===== config.mk =====
export PLATFORM = ihp-sg13g2
export DESIGN_NAME = ps2_host_tx
export DESIGN_NICKNAME = d
export VERILOG_FILES = /design/src/rtl/ps2_pkg.sv /design/src/rtl/ps2_line_filter.sv /design/src/rtl/ps2_host_tx.sv
export SDC_FILE = /design/constraint.sdc
export NUM_CORES = 1
export LEC_CHECK = 0
export BUFFER_PORTS_ARGS = -buffer_cell sg13g2_buf_2
export CORE_ASPECT_RATIO = 1.75
export CORE_MARGIN = 20
export CORE_UTILIZATION = 45
export CTS_CLUSTER_SIZE = 8
export DETAILED_ROUTE_END_ITERATION = 10
export GPL_TIMING_DRIVEN = 0
export PLACE_DENSITY = 0.62
export SLEW_MARGIN = 5
export SYNTH_ARGS = -nofsm -noshare
export SYNTH_HDL_FRONTEND = slang
export SYNTH_SLANG_ARGS = --single-unit

===== constraint.sdc =====
create_clock -name m_clock -period 4.13 [get_ports m_clock]
set_input_delay 0.413 -clock m_clock [delete_from_list [all_inputs] [get_ports m_clock]]
set_output_delay 0.413 -clock m_clock [all_outputs]
set_load 0.02 [all_outputs]

===== src/rtl/ps2_pkg.sv =====
// ---------------------------------------------------------------------------
// ps2_pkg
// Shared definitions for the PS/2 host-to-device transmitter:
//   - state encoding of the transmit FSM
//   - frame constants (data bits, fall index of the stop bit and of the ack)
//   - helper that turns a time in microseconds into a clock-cycle count
// ---------------------------------------------------------------------------
package ps2_pkg;

    // State encoding kept as plain constants so older code that compares
    // against raw 3-bit values keeps working.
    typedef logic [2:0] ps2_state_t;

    localparam ps2_state_t IDLE      = 3'd0;
    localparam ps2_state_t INHIBIT   = 3'd1;
    localparam ps2_state_t RTS       = 3'd2;
    localparam ps2_state_t SEND      = 3'd3;
    localparam ps2_state_t ACK       = 3'd4;
    localparam ps2_state_t WAIT_IDLE = 3'd5;

    // Frame layout as seen from the device clock: falls 1-8 carry data,
    // fall 9 parity, fall 10 the stop bit, fall 11 is the ack slot.
    localparam int unsigned DATA_BITS = 8;
    localparam int unsigned STOP_FALL = 10;
    localparam int unsigned ACK_FALL  = 11;

    // Integer MHz first, then scale: matches how the legacy core derived
    // its timing constants and keeps the product inside 32 bits.
    function automatic int unsigned us_to_cycles(input int unsigned clk_freq_hz,
                                                 input int unsigned us);
        return (clk_freq_hz / 1_000_000) * us;
    endfunction

endpackage


===== src/rtl/ps2_line_filter.sv =====
// ---------------------------------------------------------------------------
// ps2_line_filter
// Brings one raw PS/2 line into the m_clock domain and removes short
// glitches. A new level is accepted only after FILTER_LEN consecutive
// synchronized samples agree on it.
//   m_clock  in   system clock
//   p_reset  in   asynchronous active-high reset
//   raw      in   raw line level (open-drain bus, idles high)
//   filt     out  filtered level, resets to 1 (idle bus)
// Latency from raw to filt is 2 + FILTER_LEN clock edges.
// ---------------------------------------------------------------------------
module ps2_line_filter #(
    parameter int FILTER_LEN = 4
) (
    input  logic m_clock,
    input  logic p_reset,
    input  logic raw,
    output logic filt
);

    localparam int CW = (FILTER_LEN < 2) ? 1 : $clog2(FILTER_LEN);

    logic          sync1;
    logic          sync2;
    logic [CW-1:0] run_cnt;

    // NOTE: sequential state uses non-blocking assignments only, so every
    // flop samples the values from before the edge regardless of statement
    // order (sync2 <= sync1 must see the old sync1).
    always_ff @(posedge m_clock or posedge p_reset) begin
        if (p_reset) begin
            sync1   <= 1'b1;
            sync2   <= 1'b1;
            run_cnt <= '0;
            filt    <= 1'b1;
        end else begin
            sync1 <= raw;
            sync2 <= sync1;
            // run_cnt counts how long the synchronized level has disagreed
            // with the accepted one; any agreeing sample restarts the run.
            if (sync2 == filt) begin
                run_cnt <= '0;
            end else if (run_cnt == CW'(FILTER_LEN - 1)) begin
                filt    <= sync2;
                run_cnt <= '0;
            end else begin
                run_cnt <= run_cnt + 1'b1;
            end
        end
    end

endmodule


===== src/rtl/ps2_host_tx.sv =====
// ---------------------------------------------------------------------------
// ps2_host_tx
// Host-to-device PS/2 transmitter: inhibits the bus, requests to send, then
// shifts one byte (LSB first, odd parity, stop) out on device clock falls
// and checks the device acknowledge.
//   m_clock      in   system clock
//   p_reset      in   asynchronous active-high reset
//   tx_valid     in   byte request, accepted when tx_valid && tx_ready
//   tx_data      in   byte to send
//   tx_ready     out  high only in IDLE
//   busy         out  high outside IDLE; the receiver ignores the lines
//   ps2_clk_in   in   raw PS/2 clock line
//   ps2_dat_in   in   raw PS/2 data line
//   ps2_clk_oe   out  1 = pull clock line low
//   ps2_dat_oe   out  1 = pull data line low
//   done         out  one-cycle pulse at end of frame (acked or not)
//   err_noack    out  valid with done; 1 = device did not ack
//   err_timeout  out  one-cycle pulse when the frame times out (no done)
// ---------------------------------------------------------------------------
module ps2_host_tx
    import ps2_pkg::*;
#(
    parameter int unsigned CLK_FREQ_HZ = 50_000_000,
    parameter int unsigned INHIBIT_US  = 100,
    parameter int unsigned TIMEOUT_US  = 15000,
    parameter int unsigned FILTER_LEN  = 4
) (
    input  logic       m_clock,
    input  logic       p_reset,
    input  logic       tx_valid,
    input  logic [7:0] tx_data,
    output logic       tx_ready,
    output logic       busy,
    input  logic       ps2_clk_in,
    input  logic       ps2_dat_in,
    output logic       ps2_clk_oe,
    output logic       ps2_dat_oe,
    output logic       done,
    output logic       err_noack,
    output logic       err_timeout
);

    localparam int unsigned INHIBIT_CYC = us_to_cycles(CLK_FREQ_HZ, INHIBIT_US);
    localparam int unsigned TIMEOUT_CYC = us_to_cycles(CLK_FREQ_HZ, TIMEOUT_US);
    localparam int unsigned INH_W       = $clog2(INHIBIT_CYC + 1);
    localparam int unsigned TO_W        = $clog2(TIMEOUT_CYC + 1);

    ps2_state_t       state;
    logic [7:0]       shreg;
    logic             parity_bit;
    logic [3:0]       bit_cnt;
    logic [INH_W-1:0] inh_cnt;
    logic [TO_W-1:0]  to_cnt;
    logic             clk_oe_q;
    logic             dat_oe_q;
    logic             noack_q;

    logic             clk_f;
    logic             dat_f;
    logic             clk_f_d;
    logic             fall;
    logic             to_active;
    logic             timeout_hit;
    logic             line_idle;

    ps2_line_filter #(.FILTER_LEN(FILTER_LEN)) u_clk_filter (
        .m_clock (m_clock),
        .p_reset (p_reset),
        .raw     (ps2_clk_in),
        .filt    (clk_f)
    );

    ps2_line_filter #(.FILTER_LEN(FILTER_LEN)) u_dat_filter (
        .m_clock (m_clock),
        .p_reset (p_reset),
        .raw     (ps2_dat_in),
        .filt    (dat_f)
    );

    assign fall        = clk_f_d & ~clk_f;
    assign line_idle   = clk_f & dat_f;
    assign to_active   = (state == SEND) || (state == ACK) || (state == WAIT_IDLE);
    assign timeout_hit = to_active && (to_cnt == TO_W'(TIMEOUT_CYC));

    // Status outputs are decoded from state so that the done / timeout cycle
    // still shows busy and tx_ready comes back on the following cycle.
    assign tx_ready    = (state == IDLE);
    assign busy        = ~tx_ready;
    assign done        = (state == WAIT_IDLE) && line_idle && !timeout_hit;
    assign err_noack   = done & noack_q;
    assign err_timeout = timeout_hit;
    // Release both lines in the timeout cycle itself, not one cycle later.
    assign ps2_clk_oe  = clk_oe_q & ~timeout_hit;
    assign ps2_dat_oe  = dat_oe_q & ~timeout_hit;

    // NOTE: every control flop, including the line drivers, sits on the
    // asynchronous reset so a reset mid-frame frees the bus without waiting
    // for a clock; the data shift register is reset too because it is tiny.
    always_ff @(posedge m_clock or posedge p_reset) begin
        if (p_reset) begin
            state      <= IDLE;
            shreg      <= '0;
            parity_bit <= 1'b0;
            bit_cnt    <= '0;
            inh_cnt    <= '0;
            to_cnt     <= '0;
            clk_oe_q   <= 1'b0;
            dat_oe_q   <= 1'b0;
            noack_q    <= 1'b0;
            clk_f_d    <= 1'b1;
        end else begin
            clk_f_d <= clk_f;

            if (timeout_hit) begin
                clk_oe_q <= 1'b0;
                dat_oe_q <= 1'b0;
                state    <= IDLE;
            end else begin
                case (state)
                    IDLE: begin
                        if (tx_valid) begin
                            shreg      <= tx_data;
                            parity_bit <= ~^tx_data;
                            noack_q    <= 1'b0;
                            inh_cnt    <= '0;
                            clk_oe_q   <= 1'b1;
                            dat_oe_q   <= 1'b0;
                            state      <= INHIBIT;
                        end
                    end

                    INHIBIT: begin
                        if (inh_cnt == INH_W'(INHIBIT_CYC - 1)) begin
                            dat_oe_q <= 1'b1;
                            state    <= RTS;
                        end else begin
                            inh_cnt <= inh_cnt + 1'b1;
                        end
                    end

                    // Data stays low: that is the start bit the device
                    // reads on its first clock.
                    RTS: begin
                        clk_oe_q <= 1'b0;
                        bit_cnt  <= '0;
                        to_cnt   <= '0;
                        state    <= SEND;
                    end

                    // bit_cnt holds the number of falls already seen.
                    SEND: begin
                        to_cnt <= to_cnt + 1'b1;
                        if (fall) begin
                            bit_cnt <= bit_cnt + 1'b1;
                            if (bit_cnt < 4'(DATA_BITS)) begin
                                dat_oe_q <= ~shreg[0];
                                shreg    <= shreg >> 1;
                            end else if (bit_cnt == 4'(DATA_BITS)) begin
                                dat_oe_q <= ~parity_bit;
                            end else begin
                                dat_oe_q <= 1'b0;
                                state    <= ACK;
                            end
                        end
                    end

                    ACK: begin
                        to_cnt <= to_cnt + 1'b1;
                        if (fall) begin
                            noack_q <= dat_f;
                            bit_cnt <= 4'(ACK_FALL);
                            state   <= WAIT_IDLE;
                        end
                    end

                    WAIT_IDLE: begin
                        to_cnt <= to_cnt + 1'b1;
                        if (line_idle) begin
                            state <= IDLE;
                        end
                    end

                    default: state <= IDLE;
                endcase
            end
        end
    end

endmodule


==> impl_metrics.env, run 1 <==
export IMPL_crit_fanout=8
export IMPL_arrival_ns=1.79
export IMPL_cts_sinks=63
export IMPL_finalMaxSlewViolations=0
export IMPL_setup_viol=0
export IMPL_cp_start_kind="flip-flop"
export IMPL_antenna_found_initial=0
export IMPL_grt_pass1_wl_um=18200
export IMPL_slew_headroom_pct=86.3
export IMPL_grt_pass1_vias=2806
export IMPL_via_count=2753
export IMPL_seq_area_frac_synth_pct=50.5
export IMPL_drv_fanout=1
export IMPL_synthTopCellsByArea="dfrbpq_1 50%, mux2_1 5.6%, nor2_1 5.0%, o21ai_1 4.2%, xnor2_1 4.0%"
export IMPL_nNetsFinal=434
export IMPL_area_growth_pct=17.7
export IMPL_num_fill_cells=747
export IMPL_synth_top_area_share_pct=50.5
export IMPL_syn_area_per_cell_um2=16.9
export IMPL_status="complete, but fails checks"
export IMPL_cts_root_buffer="buf_8"
export IMPL_fp_dieW_um=128
export IMPL_hpwl_um=8410
export IMPL_grt_max_degree=17
export IMPL_fin_crit_ns=2.20
export IMPL_peakVddDrop_mv=2.79
export IMPL_endpoint_kind="primary output"
export IMPL_ant_nets=0
export IMPL_hold_class="flip-flop to flip-flop"
export IMPL_cap_violations=0
export IMPL_overflow=0
export IMPL_crit_type="flip-flop to primary output"
export IMPL_cts_resized=0
export IMPL_violations="max-fanout violations"
export IMPL_finalWeightedCongestion=0.478
export IMPL_yosysMostFrequentCell="dfrbpq_1"
export IMPL_synth_compound_area_share_pct=11.0
export IMPL_antenna_cells=0
export IMPL_cts_hold_buf=0
export IMPL_drive_gt1_share_pct=11.2
export IMPL_start_util_pct=46.0
export IMPL_clock_latency_ns=0.29
export IMPL_yosysWarnings=1
export IMPL_cts_clk_slew_worst_paths_ns=0.03
export IMPL_num_io_pins=20
export IMPL_p_per_area_nw_per_um2=349
export IMPL_finalSetupTns_ns=0
export IMPL_post_route_period_util_pct=53.3
export IMPL_synth_mux_area_share_pct=5.64
export IMPL_max_freq_ghz=0.455
export IMPL_synth_xor_area_share_pct=7.60
export IMPL_synth_cell_types=31
export IMPL_clock_skew_ns=0.00668
export IMPL_drt_iter0_drc=124
export IMPL_syn_num_nets=375
export IMPL_cts_max_path_buffers=2
export IMPL_hold_ws_ns=0.192
export IMPL_p_leak_nw=424
export IMPL_wl_um=11000
export IMPL_core_area_um2=13300
export IMPL_cts_tree="done"
export IMPL_synth_ff_latch_count=63
export IMPL_final_hold_violation_count=0
export IMPL_rows=40
export IMPL_avgViaCountPerCell=6.55
export IMPL_htree_levels=4
export IMPL_yosys_area_top_type="dfrbpq_1"
export IMPL_synthSimpleGateAreaFrac_pct=22.0
export IMPL_port_buffers=19
export IMPL_syn_inst=362
export IMPL_synth_comb_area_leader="simple AND/OR/NAND/NOR gates"
export IMPL_nWellTaps=0
export IMPL_synth_ff_type="dfrbpq_1"
export IMPL_netlist_area_um2=6110
export IMPL_drt_pass1_iterations=4
export IMPL_die_h_um=194
export IMPL_drc=0
export IMPL_final_util_pct=54.2
export IMPL_cts_setup_buffers=0
export IMPL_wire_per_inst_um=26.2
export IMPL_synth_common_cells="63 x dfrbpq_1, 42 x nor2_1, 33 x nand2_1"
export IMPL_die_area_um2=24900
export IMPL_crit_required_ns=3.72
export IMPL_grt_use_total_pct=6.79
export IMPL_rsz0062_at_grt="no"
export IMPL_numCtsBuffers=17
export IMPL_worst_pin_slew_ns=0.345
[path summary, 6_finish.rpt]
kind / slack, ns / end / startpoint / depth (start not counted)
max reg2reg: 2.35 / shreg[6]$_DFFE_PP0P_ / state[2]$_DFFE_PP0P_ / 10
min reg2reg: 0.19 / u_dat_filter.sync2$_DFF_PP1_ / u_dat_filter.sync1$_DFF_PP1_ / 0
max: 1.93 / err_noack / to_cnt[12]$_DFFE_PP0P_ / 9
min in group asynchronous: 0.63 / parity_bit$_DFFE_PP0P_ / p_reset / 3
max in group asynchronous: 2.93 / bit_cnt[2]$_DFFE_PP0P_ / p_reset / 5
min: 0.19 / u_dat_filter.sync2$_DFF_PP1_ / u_dat_filter.sync1$_DFF_PP1_ / 0
[critical path, cell delays in order (launching register included)]
cell and delay, ns:
dfrbpq_1 0.20, and3_1 0.15, and2_1 0.12, nand3_1 0.07, buf_1 0.12, buf_1 0.19
nand2_1 0.11, nor4_1 0.26, and2_1 0.17, buf_2 0.10
[logic make-up after synthesis]
kind of cell,after synthesis
AO/OA/AOI/OAI,65
XOR/XNOR,32
buffers and inverters,30
flip-flops,63
multiplexers,19
AND/OR/NAND/NOR,153
[sequential cells by signal, indices dropped and copies added (netlist names)]
register / cells
u_clk_filter.sync2: 1
clk_oe_q: 1
u_clk_filter.sync1: 1
u_clk_filter.filt: 1
inh_cnt: 13
to_cnt: 20
noack_q: 1
clk_f_d: 1
u_dat_filter.run_cnt: 2
u_dat_filter.filt: 1
u_dat_filter.sync1: 1
bit_cnt: 4
parity_bit: 1
u_dat_filter.sync2: 1
state: 3
dat_oe_q: 1
u_clk_filter.run_cnt: 2
shreg: 8
[cells in the final DEF (no fill, tap or decap), types with 5 or more instances in the layout]
cell type | netlist | routed
a21o_1 | 11 | 11
a21oi_1 | 15 | 15
a22oi_1 | 5 | 5
and2_1 | 10 | 10
and3_1 | 5 | 5
buf_1 | 5 | 26
buf_16 | 0 | 16
buf_2 | 5 | 24
dfrbpq_1 | 63 | 63
inv_1 | 19 | 20
mux2_1 | 19 | 19
nand2_1 | 33 | 33
nand2b_1 | 7 | 7
nand3_1 | 20 | 20
nand4_1 | 7 | 7
nor2_1 | 42 | 42
nor3_1 | 8 | 8
o21ai_1 | 28 | 28
xnor2_1 | 17 | 17
xor2_1 | 15 | 15
[per-layer routing]
| layer | GRT usage (%) | wire, um |
|---|---|---|
| Metal2 | 18.3 | 6130 |
| Metal3 | 9.12 | 4050 |
| Metal4 | 1.01 | 774 |
| Metal5 | 0 | 35 |
[power breakdown]
part	switching (W)	total, W	internal [W]
clock	0.000213	0.000792	0.000579
sequential	0.0000969	0.00118	0.00108
combinational	0.000292	0.000541	0.000248
total	0.000602	0.00251	0.00191
[metrics by stage]
stage | instances | cell area (um2) | total power, W | worst slack, ns
finish | 420 | 7190 | 0.00251 | 1.93
global route | 420 | 7190 | 0.00263 | 1.78
CTS | 420 | 7190 | 0.00253 | 1.94
detailed placement | 402 | 6440 | 0.00172 | 2.26
global placement | 381 | 6290 | 0.00169 | 1.90
floorplan | 362 | 6110 | 0.00156 | 2.40
[cell type report]
cell class | instances | area, um2 | share of cell area, %
flip-flops and latches | 63 | 3090 | 42.9
multi-input cells | 269 | 2830 | 39.3
clock buffers | 17 | 749 | 10.4
repair buffers | 40 | 325 | 4.52
inverters | 19 | 103 | 1.44
plain buffers | 11 | 96.2 | 1.34
clock inverters | 1 | 5.44 | 0.0757
Note: power is estimated with default switching activity, not from simulation.
==> run 2: changes to the inputs <==
--- a/config.mk
+++ b/config.mk
@@ -12,7 +12,7 @@
 export CTS_CLUSTER_SIZE = 8
 export DETAILED_ROUTE_END_ITERATION = 10
 export GPL_TIMING_DRIVEN = 0
-export PLACE_DENSITY = 0.62
+export PLACE_DENSITY = 0.64
 export SLEW_MARGIN = 5
 export SYNTH_ARGS = -nofsm -noshare
 export SYNTH_HDL_FRONTEND = slang
==> constraint.sdc (replaced) <==
create_clock -name m_clock -period 1.9 [get_ports m_clock]
set_input_delay 0.19 -clock m_clock [delete_from_list [all_inputs] [get_ports m_clock]]
set_output_delay 0.19 -clock m_clock [all_outputs]
set_load 0.02 [all_outputs]
==> impl_metrics.env, run 2 (synthesis results as in run 1) <==
export IMPL_p_per_area_nw_per_um2=749
export IMPL_finalMaxSlewViolations=0
export IMPL_crit_fanout=8
export IMPL_cts_root_buffer="buf_8"
export IMPL_final_hold_violation_count=0
export IMPL_worst_pin_slew_ns=0.367
export IMPL_antenna_cells=0
export IMPL_reg2reg_depth=10
export IMPL_fp_dieW_um=128
export IMPL_cts_max_path_buffers=2
export IMPL_drive_gt1_share_pct=12.5
export IMPL_htree_levels=4
export IMPL_largest_register_ffs=20
export IMPL_avgViaCountPerCell=6.42
export IMPL_rows=40
export IMPL_drc=0
export IMPL_die_area_um2=24900
export IMPL_hpwl_um=7930
export IMPL_final_cell_area_um2=7270
export IMPL_arrival_ns=1.58
export IMPL_area_growth_pct=19.0
export IMPL_clock_latency_ns=0.30
export IMPL_via_count=2730
export IMPL_die_h_um=194
export IMPL_numCtsBuffers=17
export IMPL_cts_tree="done"
export IMPL_grt_pass1_wl_um=17000
export IMPL_core_area_um2=13300
export IMPL_num_io_pins=20
export IMPL_peakVddDrop_mv=7.28
export IMPL_crit_type="flip-flop to primary output"
export IMPL_port_buffers=19
export IMPL_fin_crit_ns=1.77
export IMPL_rsz0062_at_grt="no"
export IMPL_nWellTaps=0
export IMPL_setup_viol=0
export IMPL_nNetsFinal=439
export IMPL_wire_per_inst_um=24.8
export IMPL_drt_iter0_drc=116
export IMPL_slew_headroom_pct=85.4
export IMPL_largest_register="to_cnt"
export IMPL_wl_um=10500
export IMPL_cts_clk_slew_worst_paths_ns=0.03
export IMPL_cap_violations=0
export IMPL_multiInputGateArea_um2=2840
export IMPL_cts_sinks=63
export IMPL_final_cell_mix="61 x dfrbpq_1, 42 x nor2_1, 32 x nand2_1"
export IMPL_start_util_pct=46.0
export IMPL_cp_start_kind="flip-flop"
export IMPL_grt_max_degree=17
export IMPL_placed_area_um2=6440
export IMPL_p_leak_nw=414
export IMPL_crit_required_ns=1.71
export IMPL_regArea_um2=3090
export IMPL_post_route_period_util_pct=93.0
export IMPL_whs_path_depth=3
export IMPL_endpoint_kind="primary output"
export IMPL_largestRegisters="to_cnt x20, inh_cnt x13, shreg x8"
export IMPL_finalWeightedCongestion=0.477
export IMPL_antenna_found_initial=0
export IMPL_max_freq_ghz=0.566
export IMPL_status="complete, but fails checks"
export IMPL_finalPower_w=0.00545
export IMPL_clock_skew_ns=0.00429
export IMPL_drv_fanout=1
export IMPL_grt_pass1_vias=2790
export IMPL_hold_ws_ns=0.0809
export IMPL_violations="max-fanout violations"
export IMPL_overflow=0
export IMPL_layout_commonest_cell="dfrbpq_1"
export IMPL_hold_class="primary input to flip-flop"
export IMPL_ant_nets=0
export IMPL_drt_pass1_iterations=4
export IMPL_grt_use_total_pct=6.34
export IMPL_num_fill_cells=767
==> run 2: cell type report <==
cell class	count	share of cell area (%)
Clock inverter	1	0.0748
Timing Repair Buffer	45	5.31
Multi-Input combinational cell	269	39.1
Inverter	19	1.42
Clock buffer	17	10.3
Buffer	11	1.35
Sequential cell	63	42.5
==> run 2: report_power, final <==
part	switching (W)	total (W)	internal [W]
sequential	0.000208	0.00256	0.00235
clock	0.000464	0.00172	0.00126
combinational	0.000626	0.00117	0.000543
total	0.00130	0.00545	0.00415
==> run 2: final timing paths <==
check / from / endpoint / slack [ns]
worst max-delay path: to_cnt[3]$_DFFE_PP0P_ / err_noack / 0.13
worst min-delay path: tx_data[7] / shreg[7]$_DFFE_PP0P_ / 0.08
worst max register to register: state[2]$_DFFE_PP0P_ / shreg[3]$_DFFE_PP0P_ / 0.13
worst min register to register: u_dat_filter.sync1$_DFF_PP1_ / u_dat_filter.sync2$_DFF_PP1_ / 0.19
max in group asynchronous: p_reset / to_cnt[6]$_DFFE_PP0P_ / 0.99
min in group asynchronous: p_reset / to_cnt[9]$_DFFE_PP0P_ / 0.33
==> run 2: worst max-delay path, cell delays in order, from the launching register on <==
cell and delay, ns:
dfrbpq_2 0.21, or4_1 0.22, nor4_2 0.19, nand3_1 0.16, buf_2 0.12, buf_4 0.09, nand2_2 0.05, nor4_2 0.06
and2_1 0.09, buf_2 0.09
==> run 2: repair_timing <==
| action | 4_1_cts | 5_1_grt |
|---|---|---|
| endpoints found under the hold margin | 2 | 0 |
| pin swaps | 1 | 2 |
| setup endpoints to repair | 2 | 2 |
| gates cloned | 0 | 0 |
| setup buffers | 1 | 2 |
| hold buffers | 2 | 0 |
| gates resized for setup | 1 | 6 |
==> run 2: metrics by stage <==
step	util (%)	setup slack [ns]	TNS, ns	cells
6_report	54.8	0.134	0	425
5_1_grt	54.8	0.0129	0	425
4_1_cts	54.5	0.0000634	0	423
3_5_place_dp	48.5	0.137	0	402
3_3_place_gp	47.3	-0.108	-5.36	381
2_1_floorplan	-	0.398	0	362
==> run 2: routing by layer <==
layer   track usage (%)  wire (um)  vias to the layer above
Metal3             8.65       4040                       73
Metal5                0          0                        -
Metal4                0        544                        0
Metal2             17.8       5940                     1227
Metal1                -          -                     1430
==> run 3: changes to the inputs <==
--- a/config.mk
+++ b/config.mk
@@ -6,13 +6,13 @@
 export NUM_CORES = 1
 export LEC_CHECK = 0
 export BUFFER_PORTS_ARGS = -buffer_cell sg13g2_buf_2
-export CORE_ASPECT_RATIO = 1.75
+export CORE_ASPECT_RATIO = 0.8
 export CORE_MARGIN = 20
 export CORE_UTILIZATION = 45
 export CTS_CLUSTER_SIZE = 8
 export DETAILED_ROUTE_END_ITERATION = 10
 export GPL_TIMING_DRIVEN = 0
-export PLACE_DENSITY = 0.64
+export PLACE_DENSITY = 0.62
 export SLEW_MARGIN = 5
 export SYNTH_ARGS = -nofsm -noshare
 export SYNTH_HDL_FRONTEND = slang
==> constraint.sdc (replaced) <==
create_clock -name m_clock -period 2.04 [get_ports m_clock]
set_input_delay 0.204 -clock m_clock [delete_from_list [all_inputs] [get_ports m_clock]]
set_output_delay 0.204 -clock m_clock [all_outputs]
set_load 0.02 [all_outputs]
==> impl_metrics.env, run 3 (synthesis results as in run 1) <==
export IMPL_status="complete, but fails checks"
export IMPL_violations="max-fanout violations"
export IMPL_slew_headroom_pct=86.2
export IMPL_use_metal4_pct=0
export IMPL_largestRegisters="to_cnt x20, inh_cnt x13, shreg x8"
export IMPL_drt_iter0_drc=117
export IMPL_grt_max_degree=17
export IMPL_die_h_um=144
export IMPL_clock_latency_ns=0.33
export IMPL_numCtsBuffers=17
export IMPL_endpoint_kind="primary output"
export IMPL_rsz0062_at_grt="no"
export IMPL_setup_viol=0
export IMPL_worstReg2RegStart="state[2]$_DFFE_PP0P_"
export IMPL_finalMaxSlewViolations=0
export IMPL_p_leak_nw=400
export IMPL_fin_ws_ns=0.126
export IMPL_finalPower_w=0.00438
export IMPL_drv_fanout=1
export IMPL_crit_fanout=8
export IMPL_final_util_pct=53.8
export IMPL_drive_gt1_share_pct=11.4
export IMPL_fin_cells=422
export IMPL_cts_sinks=63
export IMPL_clock_skew_ns=0.00351
export IMPL_finalWeightedCongestion=0.465
export IMPL_path_delay_family="simple AND/OR/NAND/NOR gates"
export IMPL_hpwl_um=7620
export IMPL_p_comb_share_pct=24.7
export IMPL_grt_use_total_pct=5.82
export IMPL_layout_commonest_cell="dfrbpq_1"
export IMPL_fp_dieW_um=170
export IMPL_rows=26
export IMPL_switching_share_pct=25.2
export IMPL_p_sw_w=0.00110
export IMPL_cts_clk_slew_worst_paths_ns=0.03
export IMPL_final_cell_mix="63 x dfrbpq_1, 42 x nor2_1, 33 x nand2_1"
export IMPL_min_from="tx_data[7]"
export IMPL_port_buffers=19
export IMPL_num_io_pins=20
export IMPL_area_growth_pct=12.5
export IMPL_use_metal2_pct=12.6
export IMPL_p_per_area_nw_per_um2=637
export IMPL_ant_nets=0
export IMPL_largest_register="to_cnt"
export IMPL_clockPowerShare_pct=21.2
export IMPL_cp_startpoint="to_cnt[3]$_DFFE_PP0P_"
export IMPL_cpMaxStageDelayCell="or4_1"
export IMPL_max_freq_ghz=0.522
export IMPL_peakVddDrop_mv=7.85
export IMPL_grt_pass1_wl_um=16500
export IMPL_via_count=2652
export IMPL_place_ws_ns=0.277
export IMPL_final_hold_violation_count=0
export IMPL_worst_pin_slew_ns=0.347
export IMPL_grt_pass1_vias=2785
export IMPL_cp_slowest_stage_delay_ns=0.25
export IMPL_crit_type="flip-flop to primary output"
export IMPL_p_int_w=0.00328
export IMPL_htree_levels=4
export IMPL_drt_pass1_iterations=5
export IMPL_fin_crit_ns=1.91
export IMPL_num_fill_cells=733
export IMPL_nNetsFinal=436
export IMPL_dp_cells=401
export IMPL_core_area_um2=12800
export IMPL_finalSetupTns_ns=0
export IMPL_avgViaCountPerCell=6.28
export IMPL_post_route_period_util_pct=93.8
export IMPL_arrival_ns=1.71
export IMPL_crit_required_ns=1.84
export IMPL_nWellTaps=0
export IMPL_p_seq_share_pct=54.1
export IMPL_drc=0
export IMPL_worst_path_buf_inv=3
export IMPL_antenna_found_initial=0
export IMPL_wire_per_inst_um=23.8
export IMPL_largest_register_ffs=20
export IMPL_antenna_cells=0
export IMPL_die_area_um2=24600
export IMPL_path_cells="or4_1 > nor4_2 > nand3_1 > buf_1 > buf_1 > nand2_1 > nor4_2 > and2_1 > buf_2"
export IMPL_cts_root_buffer="buf_4"
export IMPL_hold_class="primary input to flip-flop"
export IMPL_cap_violations=0
export IMPL_cts_tree="done"
export IMPL_cp_start_kind="flip-flop"
export IMPL_cts_max_path_buffers=2
export IMPL_start_util_pct=47.8
export IMPL_busiest_layer="Metal2"
export IMPL_overflow=0
export IMPL_grtUsagemetal3_pct=10.8
export IMPL_wl_um=10000
==> run 3: changes by cell type in the layout (fill, tap and decap cells not counted) <==
cell,before,now
buf_16,16,0
buf_8,1,16
dfrbpq_1,61,63
dfrbpq_2,2,0
buf_1,27,26
buf_2,25,24
nand2_1,32,33
nand2_2,2,1
==> run 3: stage by stage <==
| stage | hold slack, ns | instance area, um2 |
|---|---|---|
| floorplan | 0.184 | 6110 |
| global placement | 0.185 | 6290 |
| detailed placement | 0.184 | 6430 |
| CTS | 0.0555 | 6860 |
| global route | 0.0438 | 6880 |
| finish | 0.0685 | 6880 |
==> run 3: routing by layer <==
layer,routed length [um],vias to the layer above
Metal1,-,1414
Metal2,4830,1212
Metal3,5060,24
Metal4,146,2
Metal5,2,-
==> run 3: cell type report <==
type | count | area, um2 | share of cell area (%)
multi-input combinational | 269 | 2840 | 41.3
buffer | 11 | 96.2 | 1.40
timing repair buffer | 42 | 357 | 5.20
clock buffer | 17 | 392 | 5.70
clock inverter | 1 | 5.44 | 0.0791
inverter | 19 | 103 | 1.50
sequential | 63 | 3090 | 44.9
==> run 3: repair_timing <==
action | 4_1_cts | 5_1_grt
resized for setup | 0 | 1
endpoints found under the hold margin | 2 | 0
endpoints found under the setup margin | 0 | 1
hold buffers | 2 | 0
setup buffers | 0 | 1
==> run 3: path summary, 6_finish.rpt <==
path / cells after the start / slack, ns / endpoint
worst max-delay path: 9 / 0.13 / err_noack
worst min-delay path: 3 / 0.07 / shreg[7]$_DFFE_PP0P_
worst max register to register: 10 / 0.27 / shreg[2]$_DFFE_PP0P_
worst min register to register: 0 / 0.19 / u_clk_filter.sync2$_DFF_PP1_
max in group asynchronous: 5 / 1.15 / to_cnt[13]$_DFFE_PP0P_
min in group asynchronous: 3 / 0.33 / to_cnt[2]$_DFFE_PP0P_
==> run 3: power groups by stage <==
| stage | Sequential [W] | Combinational [W] | Clock (W) |
|---|---|---|---|
| 6_report | 0.00237 | 0.00108 | 0.000930 |
| 5_1_grt | 0.00240 | 0.00120 | 0.000999 |
| 4_1_cts | 0.00237 | 0.00108 | 0.000948 |
| 3_5_place_dp | 0.00238 | 0.00108 | 0 |
| 3_3_place_gp | 0.00238 | 0.00103 | 0 |
| 2_1_floorplan | 0.00234 | 0.000831 | 0 |
==> run 3: worst register-to-register path, stage by stage, from the launching register on <==
cell and delay [ns]:
dfrbpq_1 0.17, buf_4 0.07, buf_1 0.15, nand3b_1 0.24, buf_2 0.15, buf_1 0.16
inv_1 0.07, nand3_1 0.10, a21oi_2 0.12, buf_1 0.21, mux2_1 0.21
